This run uses the ASAP7 PDK with modified .lib files. The gates' delay, capacitance and power values were changed, so the results differ from those of the original ASAP7. The other PDK files (.lef, .gds, wire RC) are unchanged.

`src/rtl/bsel_pkg.sv`:
```
// Shared definitions for the ALU operand-B select stage: opcode constants
// and the operand-source encoding produced by the opcode decoder.
package bsel_pkg;

  localparam int unsigned OPLEN = 7;

  localparam logic [6:0] OP_RTYPE  = 7'b0110011;
  localparam logic [6:0] OP_ITYPE  = 7'b0010011;
  localparam logic [6:0] OP_LOAD   = 7'b0000011;
  localparam logic [6:0] OP_STORE  = 7'b0100011;
  localparam logic [6:0] OP_BRANCH = 7'b1100011;
  localparam logic [6:0] OP_JAL    = 7'b1101111;
  localparam logic [6:0] OP_JALR   = 7'b1100111;
  localparam logic [6:0] OP_LUI    = 7'b0110111;
  localparam logic [6:0] OP_AUIPC  = 7'b0010111;

  // Where operand B comes from for a given opcode.
  typedef enum logic [1:0] {
    SRC_RS2  = 2'd0,
    SRC_IMM  = 2'd1,
    SRC_ZERO = 2'd2
  } bsrc_e;

endpackage : bsel_pkg

```
`src/rtl/bsel_op_decode.sv`:
```
// Combinational opcode decoder: maps the 7-bit major opcode to an operand-B
// source and flags anything that is not a recognised opcode (including X/Z).
module bsel_op_decode
  import bsel_pkg::*;
(
  input  logic [6:0] op_i,
  output bsrc_e      src_o,
  output logic       illegal_o
);

  // Decode opcode into operand source; unknown encodings select zero and flag illegal.
  always_comb begin
    src_o     = SRC_ZERO;
    illegal_o = 1'b0;
    unique case (op_i)
      OP_RTYPE,
      OP_BRANCH: begin
        src_o     = SRC_RS2;
        illegal_o = 1'b0;
      end
      OP_ITYPE,
      OP_LOAD,
      OP_STORE,
      OP_JALR,
      OP_JAL,
      OP_LUI,
      OP_AUIPC: begin
        src_o     = SRC_IMM;
        illegal_o = 1'b0;
      end
      default: begin
        src_o     = SRC_ZERO;
        illegal_o = 1'b1;
      end
    endcase
  end

endmodule : bsel_op_decode

```
`src/rtl/b_sel.sv`:
```
// ALU operand-B select stage. Chooses rs2, the immediate or zero according to
// the opcode and registers the result, the select decision and an illegal flag
// for the execute stage. One cycle of latency, no handshake.
module b_sel
  import bsel_pkg::*;
#(
  parameter int unsigned W     = 32,
  parameter int unsigned OPLEN = 7
) (
  input  logic             clk,
  input  logic             rst,
  input  logic [W-1:0]     rs2,
  input  logic [OPLEN-1:0] op,
  input  logic [W-1:0]     imm_out,
  output logic [W-1:0]     rs2_out,
  output logic             sel_imm,
  output logic             op_illegal
);

  bsrc_e        src_s;
  logic         illegal_s;
  logic [W-1:0] b_d;
  logic         sel_imm_d;
  logic [W-1:0] b_q;
  logic         sel_imm_q;
  logic         illegal_q;

  bsel_op_decode u_dec (
    .op_i      (op),
    .src_o     (src_s),
    .illegal_o (illegal_s)
  );

  // Three-way operand mux; the zero leg is taken for illegal opcodes.
  always_comb begin
    b_d       = {W{1'b0}};
    sel_imm_d = 1'b0;
    case (src_s)
      SRC_RS2: begin
        b_d       = rs2;
        sel_imm_d = 1'b0;
      end
      SRC_IMM: begin
        b_d       = imm_out;
        sel_imm_d = 1'b1;
      end
      default: begin
        b_d       = {W{1'b0}};
        sel_imm_d = 1'b0;
      end
    endcase
  end

  // Output register; reset clears everything immediately, discarding any in-flight value.
  always_ff @(posedge clk or posedge rst) begin
    if (rst) begin
      b_q       <= {W{1'b0}};
      sel_imm_q <= 1'b0;
      illegal_q <= 1'b0;
    end else begin
      b_q       <= b_d;
      sel_imm_q <= sel_imm_d;
      illegal_q <= illegal_s;
    end
  end

  assign rs2_out    = b_q;
  assign sel_imm    = sel_imm_q;
  assign op_illegal = illegal_q;

endmodule : b_sel

```
`config.mk`:
```
export PLATFORM = asap7
export DESIGN_NAME = b_sel
export DESIGN_NICKNAME = d
export VERILOG_FILES = /design/src/rtl/bsel_pkg.sv /design/src/rtl/bsel_op_decode.sv /design/src/rtl/b_sel.sv
export SDC_FILE = /design/constraint.sdc
export NUM_CORES = 1
export LEC_CHECK = 0
export BC_NLDM_LIB_FILES = /design/modified/asap7sc7p5t_AO_RVT_FF_nldm_211120.lib /design/modified/asap7sc7p5t_INVBUF_RVT_FF_nldm_220122.lib /design/modified/asap7sc7p5t_OA_RVT_FF_nldm_211120.lib /design/modified/asap7sc7p5t_SIMPLE_RVT_FF_nldm_211120.lib /design/modified/asap7sc7p5t_SEQ_RVT_FF_nldm_220123.lib
export CAP_MARGIN = 20
export CORE_MARGIN = 1
export CORE_UTILIZATION = 39
export CORNER = BC
export CTS_CLUSTER_SIZE = 28
export DETAILED_ROUTE_END_ITERATION = 10
export DONT_BUFFER_PORTS = 1
export PLACE_DENSITY = 0.6
export SLEW_MARGIN = 40
export SYNTH_ARGS = -nofsm -noshare
export SYNTH_HDL_FRONTEND = slang
export SYNTH_SLANG_ARGS = --single-unit
```
`constraint.sdc`:
```
# times in ps, capacitances in fF
create_clock -name clk -period 490 [get_ports clk]
set_input_delay 49 -clock clk [delete_from_list [all_inputs] [get_ports clk]]
set_output_delay 49 -clock clk [all_outputs]
set_load 1 [all_outputs]
```
`asap7_excerpts/config.mk`:
```
# Some lines of asap7/config.mk
# The design's config.mk overrides what is set with ?=.
export DONT_USE_CELLS          = *x1p*_ASAP7* *xp*_ASAP7*
export DONT_USE_CELLS          += SDF* ICG*
export PLACE_DENSITY ?= 0.60
export MIN_ROUTING_LAYER       ?= M2
export MIN_CLK_ROUTING_LAYER   ?= M4
export MAX_ROUTING_LAYER       ?= M7
```
`asap7_excerpts/tech.lef`:
```
# Some lines of asap7/lef/asap7_tech_1x_201209.lef
LAYER M2
  TYPE ROUTING ;
  DIRECTION HORIZONTAL ;
  WIDTH 0.018 ;
  PITCH 0.045 0.036 ;
END M2
LAYER M3
  TYPE ROUTING ;
  DIRECTION VERTICAL ;
  PITCH 0.036 ;
  WIDTH 0.018 ;
END M3
LAYER M4
  TYPE ROUTING ;
  DIRECTION HORIZONTAL ;
  PITCH 0.048 ;
  WIDTH 0.024 ;
END M4
LAYER M5
  TYPE ROUTING ;
  DIRECTION VERTICAL ;
  PITCH 0.048 ;
  WIDTH 0.024 ;
END M5
LAYER M6
  TYPE ROUTING ;
  DIRECTION HORIZONTAL ;
  PITCH 0.064 ;
  WIDTH 0.032 ;
END M6
LAYER M7
  TYPE ROUTING ;
  DIRECTION VERTICAL ;
  PITCH 0.064 ;
  WIDTH 0.032 ;
  TYPE ROUTING ;
  DIRECTION VERTICAL ;
END M7
# Some lines of asap7/lef/asap7sc7p5t_28_R_1x_220121a.lef
SITE asap7sc7p5t
  CLASS CORE ;
  SIZE 0.054 BY 0.270 ;
END asap7sc7p5t
```
`asap7_excerpts/setRC.tcl`:
```
# Some lines of asap7/setRC.tcl
# Resistance in kohm and capacitance in fF, per um of wire. Final timing uses extracted values instead.
set_layer_rc -layer M2 -resistance 4.62311E-02 -capacitance 1.84542E-01
set_layer_rc -layer M3 -resistance 3.63251E-02 -capacitance 1.53955E-01
set_layer_rc -layer M4 -resistance 2.03083E-02 -capacitance 1.89434E-01
set_layer_rc -layer M5 -resistance 1.93005E-02 -capacitance 1.71593E-01
set_layer_rc -layer M6 -resistance 1.18619E-02 -capacitance 1.76146E-01
set_layer_rc -layer M7 -resistance 1.25311E-02 -capacitance 1.47030E-01
set_wire_rc -signal -resistance 3.23151E-02 -capacitance 1.73323E-01
set_wire_rc -clock -resistance 5.13971E-02 -capacitance 1.44549E-01
```
`asap7_excerpts/modified/cells.lib`:
```
/* modified .lib: these are not the original PDK's values */
/* Excerpt of the modified library that the flow read. Cells: for some kinds of gate, the type with
   the most total area after synthesis of the first run. Some cells of the worst setup path after
   layout of the first run are included. Some of that path's arcs have their delay table, with only
   the index points near the path's slews and loads. Where several tables fit an arc's edges, the
   slowest sets its delay; tables that set no delay on this path are left out. The other tables are
   samples, cut to their first index points. Units and nominal conditions, the same in each file,
   are given once. Other cells, attributes and tables are omitted. */
/* /design/modified/asap7sc7p5t_AO_RVT_FF_nldm_211120.lib (modified) */
library (asap7sc7p5t_AO_RVT_FF_nldm_211120) {
  delay_model : table_lookup;
  capacitive_load_unit (1,ff);
  leakage_power_unit : "1pW";
  time_unit : "1ps";
  voltage_unit : "1V";
  input_threshold_pct_fall : 50;
  input_threshold_pct_rise : 50;
  nom_voltage : 0.77;
  output_threshold_pct_fall : 50;
  output_threshold_pct_rise : 50;
  slew_lower_threshold_pct_fall : 10;
  slew_lower_threshold_pct_rise : 10;
  slew_upper_threshold_pct_fall : 90;
  slew_upper_threshold_pct_rise : 90;
  lu_table_template (delay_template_7x7_x1) {
    variable_1 : input_net_transition;
    variable_2 : total_output_net_capacitance;
  }
  power_lut_template (power_template_7x7_x1) {
    variable_1 : input_transition_time;
    variable_2 : total_output_net_capacitance;
  }
  cell (AO32x1_ASAP7_75t_R) {
    area : 0.11664;
    leakage_power () {
      value : 97.2592;
    }
    pin (Y) {
      direction : output;
      function : "(A1 * A2 * A3) + (B1 * B2)";
      max_capacitance : 46.08;
      timing () {
        related_pin : "B1";
        timing_sense : positive_unate;
        timing_type : combinational;
        when : "(A1 * A2 * !A3 * B2)";
        cell_rise (delay_template_7x7_x1) {
          index_1 ("40, 80, 160");
          index_2 ("0.72, 1.44");
          values ( \
            "31.3594, 34.9027", \
            "38.179, 41.8572", \
            "46.7914, 50.8484" \
          );
        }
      }
      internal_power () {
        related_pin : "B2";
        when : "(!A1 * !A2 * !A3 * B1)";
        rise_power (power_template_7x7_x1) {
          index_1 ("5, 10, 20");
          index_2 ("0.72, 1.44");
          values ( \
            "0.135332, 0.140255", \
            "0.131481, 0.13606", \
            "0.127714, 0.129383" \
          );
        }
      }
    }
    pin (A1) {
      direction : input;
      capacitance : 0.450306;
    }
    pin (A2) {
      direction : input;
      capacitance : 0.380487;
    }
    pin (A3) {
      direction : input;
      capacitance : 0.419133;
    }
    pin (B1) {
      direction : input;
      capacitance : 0.393586;
    }
    pin (B2) {
      direction : input;
      capacitance : 0.358902;
    }
  }
}
/* /design/modified/asap7sc7p5t_INVBUF_RVT_FF_nldm_220122.lib (modified) */
library (asap7sc7p5t_INVBUF_RVT_FF_nldm_211120) {
  lu_table_template (delay_template_7x7_x1) {
    variable_1 : input_net_transition;
    variable_2 : total_output_net_capacitance;
  }
  power_lut_template (power_template_7x7_x1) {
    variable_1 : input_transition_time;
    variable_2 : total_output_net_capacitance;
  }
  cell (BUFx2_ASAP7_75t_R) {
    area : 0.0729;
    pin (Y) {
      direction : output;
      function : "A";
      max_capacitance : 92.16;
      timing () {
        related_pin : "A";
        timing_sense : positive_unate;
        timing_type : combinational;
        cell_rise (delay_template_7x7_x1) {
          index_1 ("5, 10, 20");
          index_2 ("1.44, 2.88, 5.76");
          values ( \
            "19.3778, 22.8702, 29.0628", \
            "21.7063, 25.1897, 31.3861", \
            "25.8326, 29.2943, 35.475" \
          );
        }
      }
    }
    pin (A) {
      direction : input;
      capacitance : 0.467404;
    }
  }
  cell (BUFx3_ASAP7_75t_R) {
    area : 0.08748;
    leakage_power () {
      value : 96.5441;
    }
    pin (Y) {
      direction : output;
      function : "A";
      max_capacitance : 92.16;
      internal_power () {
        related_pin : "A";
        rise_power (power_template_7x7_x1) {
          index_1 ("5, 10, 20");
          index_2 ("1.44, 2.88");
          values ( \
            "0.385699, 0.400634", \
            "0.372363, 0.382836", \
            "0.373849, 0.381026" \
          );
        }
      }
    }
    pin (A) {
      direction : input;
      capacitance : 0.561746;
    }
  }
  cell (INVx1_ASAP7_75t_R) {
    area : 0.04374;
    leakage_power () {
      value : 23.8098;
    }
    pin (Y) {
      direction : output;
      function : "!A";
      max_capacitance : 46.08;
      timing () {
        related_pin : "A";
        timing_sense : negative_unate;
        timing_type : combinational;
        cell_rise (delay_template_7x7_x1) {
          index_1 ("5, 10, 20");
          index_2 ("0.72, 1.44");
          values ( \
            "9.21503, 12.7189", \
            "11.8374, 15.7026", \
            "15.5485, 20.6827" \
          );
        }
      }
    }
    pin (A) {
      direction : input;
      capacitance : 0.55381;
    }
  }
}
/* /design/modified/asap7sc7p5t_OA_RVT_FF_nldm_211120.lib (modified) */
library (asap7sc7p5t_OA_RVT_FF_nldm_211120) {
  lu_table_template (delay_template_7x7_x1) {
    variable_1 : input_net_transition;
    variable_2 : total_output_net_capacitance;
  }
  cell (OA22x2_ASAP7_75t_R) {
    area : 0.1458;
    leakage_power () {
      value : 127.279;
    }
    pin (Y) {
      direction : output;
      function : "(A1 * B1) + (A1 * B2) + (A2 * B1) + (A2 * B2)";
      max_capacitance : 92.16;
      timing () {
        related_pin : "A1";
        timing_sense : positive_unate;
        timing_type : combinational;
        cell_rise (delay_template_7x7_x1) {
          index_1 ("5, 10");
          index_2 ("1.44, 2.88, 5.76");
          values ( \
            "21.8, 25.0896, 30.8333", \
            "23.5331, 26.8594, 32.5545" \
          );
        }
      }
    }
    pin (A1) {
      direction : input;
      capacitance : 0.537516;
    }
    pin (A2) {
      direction : input;
      capacitance : 0.57164;
    }
    pin (B1) {
      direction : input;
      capacitance : 0.495619;
    }
    pin (B2) {
      direction : input;
      capacitance : 0.544021;
    }
  }
}
/* /design/modified/asap7sc7p5t_SIMPLE_RVT_FF_nldm_211120.lib (modified) */
library (asap7sc7p5t_SIMPLE_RVT_FF_nldm_250407) {
  lu_table_template (delay_template_7x7) {
    variable_1 : input_net_transition;
    variable_2 : total_output_net_capacitance;
  }
  cell (AND2x2_ASAP7_75t_R) {
    area : 0.08748;
    pin (Y) {
      direction : output;
      function : "(A * B)";
      max_capacitance : 92.16;
      timing () {
        related_pin : "A";
        timing_sense : positive_unate;
        timing_type : combinational;
        cell_rise (delay_template_7x7) {
          index_1 ("5, 10, 20");
          index_2 ("11.52, 23.04");
          values ( \
            "42.3468, 64.4211", \
            "43.7623, 65.843", \
            "46.3304, 68.4144" \
          );
        }
      }
    }
    pin (A) {
      direction : input;
      capacitance : 0.475043;
    }
    pin (B) {
      direction : input;
      capacitance : 0.484689;
    }
  }
  cell (AND5x2_ASAP7_75t_R) {
    area : 0.2916;
    cell_leakage_power : 131.706;
    leakage_power () {
      value : 131.706;
    }
    pin (Y) {
      direction : output;
      function : "(A * B * C * D * E)";
      max_capacitance : 368.64;
      timing () {
        related_pin : "D";
        timing_sense : positive_unate;
        timing_type : combinational;
        cell_rise (delay_template_7x7) {
          index_1 ("80, 160");
          index_2 ("11.52, 23.04");
          values ( \
            "76.4951, 100.101", \
            "82.5169, 106.293" \
          );
        }
      }
    }
    pin (A) {
      direction : input;
      capacitance : 0.912769;
    }
    pin (B) {
      direction : input;
      capacitance : 0.872424;
    }
    pin (C) {
      direction : input;
      capacitance : 0.899128;
    }
    pin (D) {
      direction : input;
      capacitance : 0.871156;
    }
    pin (E) {
      direction : input;
      capacitance : 0.861311;
    }
  }
  cell (NOR3x2_ASAP7_75t_R) {
    area : 0.2916;
    cell_leakage_power : 86.3062;
    leakage_power () {
      value : 86.3062;
    }
    pin (Y) {
      direction : output;
      function : "(!A * !B * !C)";
      max_capacitance : 92.16;
      timing () {
        related_pin : "A";
        timing_sense : negative_unate;
        timing_type : combinational;
        cell_rise (delay_template_7x7) {
          index_1 ("5, 10");
          index_2 ("1.44, 2.88, 5.76");
          values ( \
            "12.6541, 16.4804, 23.7868", \
            "15.1849, 19.0287, 26.3687" \
          );
        }
      }
    }
    pin (A) {
      direction : input;
      capacitance : 2.58142;
    }
    pin (B) {
      direction : input;
      capacitance : 2.52354;
    }
    pin (C) {
      direction : input;
      capacitance : 2.34237;
    }
  }
  cell (TIEHIx1_ASAP7_75t_R) {
    area : 0.04374;
    cell_leakage_power : 0.959979;
    leakage_power () {
      value : 0.959979;
    }
    pin (H) {
      direction : output;
      function : "1";
    }
  }
  cell (XOR2x1_ASAP7_75t_R) {
    area : 0.17496;
    cell_leakage_power : 127.142;
    leakage_power () {
      value : 127.142;
    }
    pin (Y) {
      direction : output;
      function : "(A * !B) + (!A * B)";
      max_capacitance : 46.08;
      timing () {
        related_pin : "A";
        timing_sense : non_unate;
        timing_type : combinational;
        cell_rise (delay_template_7x7) {
          index_1 ("5, 10");
          index_2 ("0.72, 1.44, 2.88");
          values ( \
            "9.75867, 12.1272, 16.7105", \
            "11.1179, 13.4972, 18.1157" \
          );
        }
      }
    }
    pin (A) {
      direction : input;
      capacitance : 1.54741;
    }
    pin (B) {
      direction : input;
      capacitance : 1.5442;
    }
  }
}
/* /design/modified/asap7sc7p5t_SEQ_RVT_FF_nldm_220123.lib (modified) */
library (asap7sc7p5t_SEQ_RVT_FF_nldm_220123) {
  lu_table_template (delay_template_7x7) {
    variable_1 : input_net_transition;
    variable_2 : total_output_net_capacitance;
  }
  power_lut_template (passive_power_template_7x1) {
    variable_1 : input_transition_time;
  }
  cell (DFFASRHQNx1_ASAP7_75t_R) {
    area : 0.37908;
    leakage_power () {
      value : 150.63;
    }
    pin (QN) {
      direction : output;
      function : "IQN";
      max_capacitance : 46.08;
      timing () {
        related_pin : "CLK";
        timing_sense : non_unate;
        timing_type : rising_edge;
        cell_rise (delay_template_7x7) {
          index_1 ("5, 10, 20");
          index_2 ("0.72, 1.44, 2.88");
          values ( \
            "38.4217, 42.0948, 48.1576", \
            "39.9974, 43.681, 49.7467", \
            "42.8135, 46.4976, 52.5627" \
          );
        }
      }
    }
    pin (CLK) {
      direction : input;
      capacitance : 0.407553;
      internal_power () {
        when : "(!D * !RESETN * !SETN * !QN)";
        rise_power (passive_power_template_7x1) {
          index_1 ("5, 10");
          values ( \
            "0.26091, 0.257135" \
          );
        }
      }
    }
    pin (D) {
      direction : input;
      capacitance : 0.504977;
    }
    pin (RESETN) {
      direction : input;
      capacitance : 0.650356;
    }
    pin (SETN) {
      direction : input;
      capacitance : 0.943213;
    }
    ff (IQN,IQNN) {
      clear : "!SETN";
      clocked_on : "CLK";
      next_state : "!D";
      preset : "!RESETN";
    }
  }
}
```
The following results are with the modified .lib, not the original.
**Use of the excerpt's cells after synthesis of the first run**

Cells by type:

| cell type | number | area (µm²) |
|---|---|---|
| DFFASRHQNx1 | 34 | 12.889 |
| AO32x1 | 32 | 3.732 |
| BUFx3 | 30 | 2.624 |
| INVx1 | 36 | 1.575 |
| BUFx2 | 8 | 0.583 |
| AND5x2 | 1 | 0.292 |
| NOR3x2 | 1 | 0.292 |
| AND2x2 | 2 | 0.175 |
| XOR2x1 | 1 | 0.175 |
| OA22x2 | 1 | 0.146 |
| TIEHIx1 | 1 | 0.044 |
| other types (5) | 7 | 1.021 |
| total | 154 | 23.547 |

**Slew, load and delay along the final worst setup path of the first run**

Loads are pin plus wire capacitance. Wire resistance can move a delay away from a plain table lookup.

- Path type: input port to flip-flop
- Arrival at the input port: 49.0 ps

Arc by arc:

| cell type | pins | transitions | input wire delay (ps) | input transition (ps) | fanout | load capacitance (fF) | cell delay (ps) |
|---|---|---|---|---|---|---|---|
| AND2x2 | A to Y | rise to rise | 0.0 | 0.1 | 35 | 19.73 | 55.2 |
| AND5x2 | D to Y | rise to rise | 1.3 | 94.7 | 33 | 18.44 | 90.0 |
| AO32x1 | B1 to Y | rise to rise | 4.0 | 96.1 | 1 | 0.82 | 40.4 |
| BUFx2 | A to Y | rise to rise | 0.1 | 15.8 | 1 | 0.67 | 22.2 |

- Data arrival time: 262.4 ps
- Required time: 530.1 ps
- Slack: 267.7 ps

The following results are with the modified .lib, not the original.
==> run summary, run 1 <==
Starting density of the core: 40.3%
Slowest Stage Delay on Critical Path: 90 ps
DIE HEIGHT: 9.77 µm
Antenna cells: 0
GPL Wtd Cong: 0.539
Vias per cell: 5.87
Relative slew slack: 55.3%
CP bufs+invs: 1
CTS Root Cell: BUFx2
NetSw: 43.3 µW
Critical path fanouts, max: 35
Die width: 9.77 µm
Switching share of power: 32.4%
CP max-delay cell: AND5x2
CP delay by family, top: simple AND/OR/NAND/NOR gates
Number of global-route vias before repair: 1,756
Pre-CTS setup slack: 234 ps
Final Slew Violations: 0
Iteration count of the initial detailed-routing pass: 3
Top-level port count: 107
Post-CTS Setup Bufs: 0
Combinational Power Share: 18.1%
Core ar.: 58.4 µm²
Die area: 95.5 µm²
Minimum clock period: 222 ps
Vias: 1,613
Routed length on M3: 239 µm
Number of clock sinks: 34
Grt ovf: 0
Cell area power density: 4700 mW/mm²
Clk slew on worst S/H paths: 32 ps
RSZ-0062 raised after global routing: false
CP endpoint kind: flip-flop
Capture point of the worst path: rs2_out[21]
Fin crit share: 45.4%
Endpoints failing hold: 0
Required time of the critical path: 530 ps
CTS resizes: 0
HP Class: input port to flip-flop
Setup WS post-layout: 268 ps
Nets@finish: 291
Commonest non-fill, non-tap cell in the layout: BUFx2
First-pass GRT wire length: 799 µm
Worst-Margin Slew: 143 ps
Largest net degree at the start of global routing: 36
FF+latch count, synth: 34
Seq/Total Area, Yosys: 54.7%
Final core occ: 48.7%
WL per Instance: 1.90 µm
Num CTS Buffers: 5
Int Power: 90.4 µW
Post-synthesis cell count: 154
Post-Place Cell Area: 23.1 µm²
Most frequent cells in the layout: BUFx2, INVx1, DFFASRHQNx1, TIEHIx1, AO32x1
Post-route cell area: 28.4 µm²
CP startpoint: op[1]
Clock power share: 43.3%
CP Depth: 4
Sequential Power Share: 38.7%
CP arrival: 262 ps
Post-Syn Area per Cell: 0.153 µm²
Outcome: completed
Area growth from synthesis to layout: 20.7%
Fillcell total: 320
Worst VDD drop: 1.06 mV
LEAKAGE: 0.0101 µW
Share of layout cells above drive strength 1: 36.5%
Syn. warnings: 1
Hold Buf Count CTS: 64
CP Cell Sequence: AND2x2 > AND5x2 > AO32x1 > BUFx2
Final wirelength: 523 µm
Post-route ant nets: 0
DRC Markers: 0
Crit Path Category: input port to flip-flop
Port Buffers: 0
Std-Cell Rows: 28
WL M2: 153 µm
Sum Neg Setup Slack: 0 ps
Total GRT Usage: 6.68%
DR iter-0 viols: 65
Worst hold slack: 13.8 ps
Routed M4 length: 54 µm
Critical Path Source Type: input port
Max clock buf depth: 2
H-tree depth: 2
DPL Wire Length: 355 µm
Fmax: 4500 MHz
Final setup viols: 0
Synth cell types: 16
Mapped cell area: 23.5 µm²
Max_cap viols: 0
CTS tree: done
-- metrics by stage --
| step | instances | power, µW |
|---|---|---|
| 6_report | 275 | 134 |
| 4_1_cts | 275 | 135 |
| 3_3_place_gp | 203 | 68.0 |
| 2_1_floorplan | 187 | 73.2 |
| 3_5_place_dp | 203 | 68.5 |
| 5_1_grt | 275 | 139 |
-- metal layers --
layer,vias up,part of all wire [%],GRT usage [%]
M7,-,0,0
M6,0,0,0
M4,68,10,2.89
M5,0,14,5.98
M1,579,-,-
M3,148,46,13.3
M2,818,29,11.0
-- how the worst min path moves through the flow --
stage | from | to | slack, ps | cells after the start
floorplan | rs2[10] | rs2_out[10] | 71 | 2
global placement | rs2[7] | rs2_out[7] | 53 | 1
detailed placement | rs2[2] | rs2_out[2] | 53 | 1
CTS | imm_out[30] | rs2_out[30] | 11 | 2
global route | imm_out[4] | rs2_out[4] | 9 | 2
finish | imm_out[10] | rs2_out[10] | 14 | 2
-- state kept, by name, summed over array words and instances, names as in the netlist --
name        flops
sel_imm         1
op_illegal      1
rs2_out        32
-- Yosys cell counts --
| master | n | area share (%) |
|---|---|---|
| AND5x2 | 1 | 1.2 |
| AOI21x1 | 1 | 0.50 |
| INVx1 | 36 | 6.7 |
| TIEHIx1 | 1 | 0.19 |
| DFFASRHQNx1 | 34 | 55 |
| BUFx3 | 30 | 11 |
| AND3x4 | 1 | 0.87 |
| AOI211x1 | 1 | 0.74 |
| BUFx6f | 3 | 1.9 |
| XOR2x1 | 1 | 0.74 |
| BUFx2 | 8 | 2.5 |
| OA22x2 | 1 | 0.62 |
| AO32x1 | 32 | 16 |
| NOR3x2 | 1 | 1.2 |
| AND2x2 | 2 | 0.74 |
| INVx4 | 1 | 0.37 |
-- area by class of cell --
| type | count | area, µm² | share of cell area (%) |
|---|---|---|---|
| clock inverter | 2 | 0.146 | 0.513 |
| tap | 56 | 1.63 | 5.75 |
| timing repair buffer | 65 | 4.75 | 16.7 |
| sequential | 34 | 12.9 | 45.4 |
| multi-input combinational | 41 | 5.31 | 18.7 |
| tie | 34 | 1.49 | 5.23 |
| clock buffer | 6 | 0.539 | 1.90 |
| inverter | 37 | 1.66 | 5.85 |
-- kinds of logic (layout without fill, tap and decap cells) --
kind of cell	count (synthesis)	after routing	share of synthesized area, %
buffers and inverters	78	110	22.5
other	1	34	0.186
xor gates and xnor gates	1	1	0.743
DFF	34	34	54.7
and+or+nand+nor	5	5	4.09
AOI/OAI and AO/OA	35	35	17.7
-- power groups by stage --
stage               logic [µW]  clock network [µW]  registers, µW
finish                    24.1                57.8           51.7
global route              25.6                61.2           51.9
CTS                       24.0                59.5           51.7
detailed placement        15.2                   0           53.3
global placement          14.8                   0           53.3
floorplan                 20.1                   0           53.2
(Power assumes the default switching activity.)
==> inputs of run 2 (changes only) <==
==> constraint.sdc (replaced) <==
# times in ps, capacitances in fF
create_clock -name clk -period 210 [get_ports clk]
set_input_delay 21 -clock clk [delete_from_list [all_inputs] [get_ports clk]]
set_output_delay 21 -clock clk [all_outputs]
set_load 1 [all_outputs]
The following results are with the modified .lib, not the original.
==> run 2 against run 1 <==
Effect of this change:
- global-route usage grew 0.59 points
- power grew to 2.8 times the previous value
- largest cell class unchanged
- final cell count grew 23%
- first-iteration DRC count shrank 15%
- critical path depth grew 1
- combinational power grew to 3.4 times the previous value
- sequential power grew 130%
- hold slack lost 11 ps
- setup slack lost 230 ps
- die area is the same
- via count grew 22%
- critical endpoint is now rs2_out[17]
==> run summary, run 2 (same netlist as run 1, synthesis figures left out) <==
Outcome: completed
Core ar.: 58.4 µm²
Final setup viols: 0
Fmax: 5870 MHz
Sum Neg Setup Slack: 0 ps
CP arrival: 211 ps
Most frequent cells in the layout: BUFx2, INVx1, DFFASRHQNx1, TIEHIx1, AO32x1
Area growth from synthesis to layout: 41.1%
Worst-Margin Slew: 97.8 ps
Nets@finish: 354
Number of global-route vias before repair: 1,956
CP endpoint kind: flip-flop
Post-route ant nets: 0
Grt ovf: 0
Setup WS post-layout: 39.6 ps
DRC Markers: 0
WL M2: 162 µm
Pre-CTS setup slack: 31.1 ps
Max clock buf depth: 2
CTS tree: done
Vias: 1,960
Largest net degree at the start of global routing: 35
H-tree depth: 2
GPL Wtd Cong: 0.552
Final wirelength: 595 µm
Cell area power density: 11,100 mW/mm²
Top-level port count: 107
Iteration count of the initial detailed-routing pass: 4
Max_cap viols: 0
Crit Path Category: input port to flip-flop
Post-CTS Setup Bufs: 0
HP Start: rs2[24]
Endpoints failing hold: 0
Starting density of the core: 40.3%
Routed M4 length: 63 µm
Required time of the critical path: 250 ps
LEAKAGE: 0.0126 µW
CP max-delay cell: AND5x2
Final Slew Violations: 0
Vias per cell: 5.80
Critical Path Source Type: input port
First-pass GRT wire length: 875 µm
Worst VDD drop: 4.14 mV
Critical path fanouts, max: 33
RSZ-0062 raised after global routing: false
Share of layout cells above drive strength 1: 50.7%
CP startpoint: op[1]
Die area: 95.5 µm²
WL per Instance: 1.76 µm
DPL Wire Length: 363 µm
CTS Root Cell: BUFx2
Number of clock sinks: 34
Total GRT Usage: 7.27%
Relative slew slack: 69.4%
Antenna cells: 0
Routed length on M3: 288 µm
Std-Cell Rows: 28
Fin crit share: 81.2%
Port Buffers: 0
CP Cell Sequence: AND2x2 > AND5x2 > AO32x1 > BUFx2 > BUFx2
Slowest Stage Delay on Critical Path: 81 ps
Worst hold slack: 2.67 ps
Largest register FFs: 32
HP Class: input port to flip-flop
Minimum clock period: 170 ps
DR iter-0 viols: 55
Commonest non-fill, non-tap cell in the layout: BUFx2
Most frequent CP cell: BUFx2
Die width: 9.77 µm
DIE HEIGHT: 9.77 µm
Clk slew on worst S/H paths: 30 ps
Num CTS Buffers: 5
==> run 2: stage by stage <==
| stage | cell area [µm²] | utilization (%) | power [µW] | std cells |
|---|---|---|---|---|
| finish | 33.2 | 56.9 | 370 | 338 |
| detailed placement | 23.3 | 40.0 | 162 | 206 |
| global placement | 23.3 | 40.0 | 161 | 206 |
| CTS | 31.6 | 54.2 | 362 | 316 |
| floorplan | 25.0 | - | 171 | 187 |
| global route | 33.2 | 56.9 | 383 | 338 |
==> run 2: power breakdown <==
| group | internal, µW | leakage, µW | total [µW] | switching, µW |
|---|---|---|---|---|
| sequential | 119 | 0.00275 | 121 | 1.87 |
| clock | 96.9 | 0.000490 | 168 | 71.5 |
| combinational | 46.6 | 0.00940 | 80.8 | 34.1 |
| total | 262 | 0.0126 | 370 | 107 |
==> run 2: path summary, 6_finish.rpt <==
kind | slack [ps] | depth (start not counted) | to
worst max-delay path | 40 | 5 | rs2_out[17]
worst min-delay path | 3 | 3 | rs2_out[24]
max in group asynchronous | 176 | 3 | rs2_out[1]
min in group asynchronous | 9 | 3 | rs2_out[15]
==> run 2: worst max-delay path: cells and delay by family <==
| family | cells | cell delay [ps] |
|---|---|---|
| AO/OA/AOI/OAI | 1 | 41 |
| buffers and inverters | 2 | 43 |
| AND/OR/NAND/NOR | 2 | 102 |
==> run 2: final cells by class <==
type	instances	area (µm²)
clock buffers	7	0.773
clock inverters	1	0.0875
fillers	295	25.2
inverters	37	1.66
multi-input cells	41	5.31
flip-flops and latches	34	12.9
well taps	56	1.63
tie cells	34	1.49
repair buffers	128	9.39
==> run 2: metal layers <==
| layer | vias up | track usage, % | share of wire [%] |
|---|---|---|---|
| M2 | 993 | 12.2 | 27 |
| M6 | 0 | 0 | 0 |
| M1 | 706 | - | - |
| M5 | 0 | 6.20 | 14 |
| M4 | 69 | 3.18 | 11 |
| M7 | - | 0 | 0 |
| M3 | 192 | 14.4 | 48 |
==> run 2: repair_timing <==
action,4_1_cts,5_1_grt
hold endpoints to repair,66,15
setup endpoints to repair,0,0
hold buffers,102,22
resized for setup,0,0
==> inputs of run 3 (changes only) <==
==> constraint.sdc (replaced) <==
# times in ps, capacitances in fF
create_clock -name clk -period 160 [get_ports clk]
set_input_delay 16 -clock clk [delete_from_list [all_inputs] [get_ports clk]]
set_output_delay 16 -clock clk [all_outputs]
set_load 1 [all_outputs]
The following results are with the modified .lib, not the original.
==> run 3 against run 2 <==
Effect of this change:
- setup slack got worse by 21 ps
- critical path depth rose by 1
- clock power fell by 14%
- global-route usage rose by 0.23 points
- sequential share of layout area fell by 0.45 points
- first-iteration DRC count rose by 22%
- count of clock-buffer cells in the layout did not move
- utilization rose by 0.67 points
- flip-flop and latch count did not move
- non-clock buffer count rose by 7
- via count rose by 0.87%
- critical path type unchanged
- cell area rose by 1.2%
==> run summary, run 3 (same netlist as run 1, synthesis figures left out) <==
Outcome: completed
Most frequent CP cell: BUFx2
CP endpoint kind: flip-flop
Die width: 9.77 µm
Relative slew slack: 69.4%
Number of clock sinks: 34
Worst hold slack: 3.47 ps
WL per Instance: 1.79 µm
Worst-Margin Slew: 98.0 ps
Final wirelength: 617 µm
LEAKAGE: 0.0131 µW
Fillcell total: 296
Capture point of the worst path: rs2_out[12]
Number of global-route vias before repair: 1,998
Routed length on M3: 306 µm
Final core occ: 57.6%
Critical Path Source Type: input port
CTS tree: done
GPL Wtd Cong: 0.548
CP Depth: 6
Max_cap viols: 0
Num CTS Buffers: 5
HP Class: input port to async pin
CP delay by family, top: buffers and inverters
Cell area power density: 12,300 mW/mm²
Vias per cell: 5.75
Share of layout cells above drive strength 1: 51.7%
Critical path fanouts, max: 23
Commonest non-fill, non-tap cell in the layout: BUFx2
CP max-delay cell: AND5x2
CTS resizes: 0
Largest register FFs: 32
Max clock buf depth: 2
CP Cell Sequence: XOR2x1 > AND5x2 > BUFx6f > AO32x1 > BUFx2 > BUFx2
Largest net degree at the start of global routing: 35
Iteration count of the initial detailed-routing pass: 4
Port Buffers: 0
Minimum clock period: 142 ps
Seq. cell area: 12.9 µm²
DRC Markers: 0
First-pass GRT wire length: 902 µm
Grt ovf: 0
RSZ-0062 raised after global routing: false
Fmax: 7070 MHz
Worst VDD drop: 3.98 mV
DR iter-0 viols: 67
Routed M4 length: 61 µm
Fin crit share: 88.4%
Nets@finish: 361
Total GRT Usage: 7.50%
DIE HEIGHT: 9.77 µm
H-tree depth: 2
Multi-input logic area: 5.37 µm²
Starting density of the core: 40.3%
CTS Root Cell: BUFx2
CP bufs+invs: 3
Post-CTS Setup Bufs: 0
Crit Path Category: input port to flip-flop
Final Slew Violations: 0
Required time of the critical path: 199 ps
Area growth from synthesis to layout: 42.8%
Core ar.: 58.4 µm²
Most frequent cells in the layout: BUFx2, INVx1, DFFASRHQNx1, TIEHIx1, AO32x1
Antenna cells: 0
Die area: 95.5 µm²
Total power: 413 µW
Vias: 1,977
CP startpoint: op[6]
Post-route ant nets: 0
WL M2: 171 µm
Final setup viols: 0
CP arrival: 180 ps
DPL Wire Length: 391 µm
Slowest Stage Delay on Critical Path: 45 ps
Std-Cell Rows: 28
Top-level port count: 107
Clk slew on worst S/H paths: 28 ps
Endpoints failing hold: 0
[run 3: cell types whose count changed in the layout (fill, tap and decap cells not counted), sizes merged]
cell,change
BUF,+7
INV,-1
[run 3: worst min-delay path by stage]
stage                   to         from
6_report       rs2_out[25]          rst
5_1_grt        rs2_out[27]          rst
4_1_cts        rs2_out[30]  imm_out[30]
3_5_place_dp    rs2_out[8]       rs2[8]
3_3_place_gp    rs2_out[2]       rs2[2]
2_1_floorplan   rs2_out[2]       rs2[2]
[run 3: timing repair]
item / 4_1_cts / 5_1_grt
hold endpoints to repair: 66 / 14
endpoints found under the setup margin: 0 / 0
hold buffers: 101 / 28
[run 3: area by class of cell]
class,count,area share [%]
tie cells,34,4.42
inverters,37,5.03
flip-flops and latches,34,38.3
well taps,56,4.86
repair buffers,135,29.9
clock buffers,7,1.52
multi-input cells,41,16.0
[run 3: metal layers]
layer | GRT usage [%] | vias up | share of wire, %
M4 | 2.93 | 71 | 9.9
M7 | 0 | - | 0
M2 | 12.2 | 1002 | 28
M5 | 5.85 | 0 | 13
M3 | 15.9 | 185 | 50
M6 | 0 | 0 | 0
M1 | - | 719 | -
[run 3: stage by stage]
| step | setup slack, ps | area [µm²] | cells | TNS (ps) |
|---|---|---|---|---|
| after floorplan | -6.39 | 25.3 | 187 | -166 |
| after global placement | 9.39 | 23.7 | 208 | 0 |
| after detailed placement | 7.28 | 23.7 | 208 | 0 |
| after CTS | 25.9 | 31.6 | 316 | 0 |
| after global routing | 19.1 | 33.6 | 344 | 0 |
| final | 18.5 | 33.6 | 344 | 0 |
[run 3: report_power, final]
| part | internal (µW) | leakage (µW) | switching [µW] |
|---|---|---|---|
| registers | 156 | 0.00275 | 2.63 |
| clock network | 62.6 | 0.000225 | 82.3 |
| logic | 63.7 | 0.0101 | 45.5 |
| total | 282 | 0.0131 | 130 |
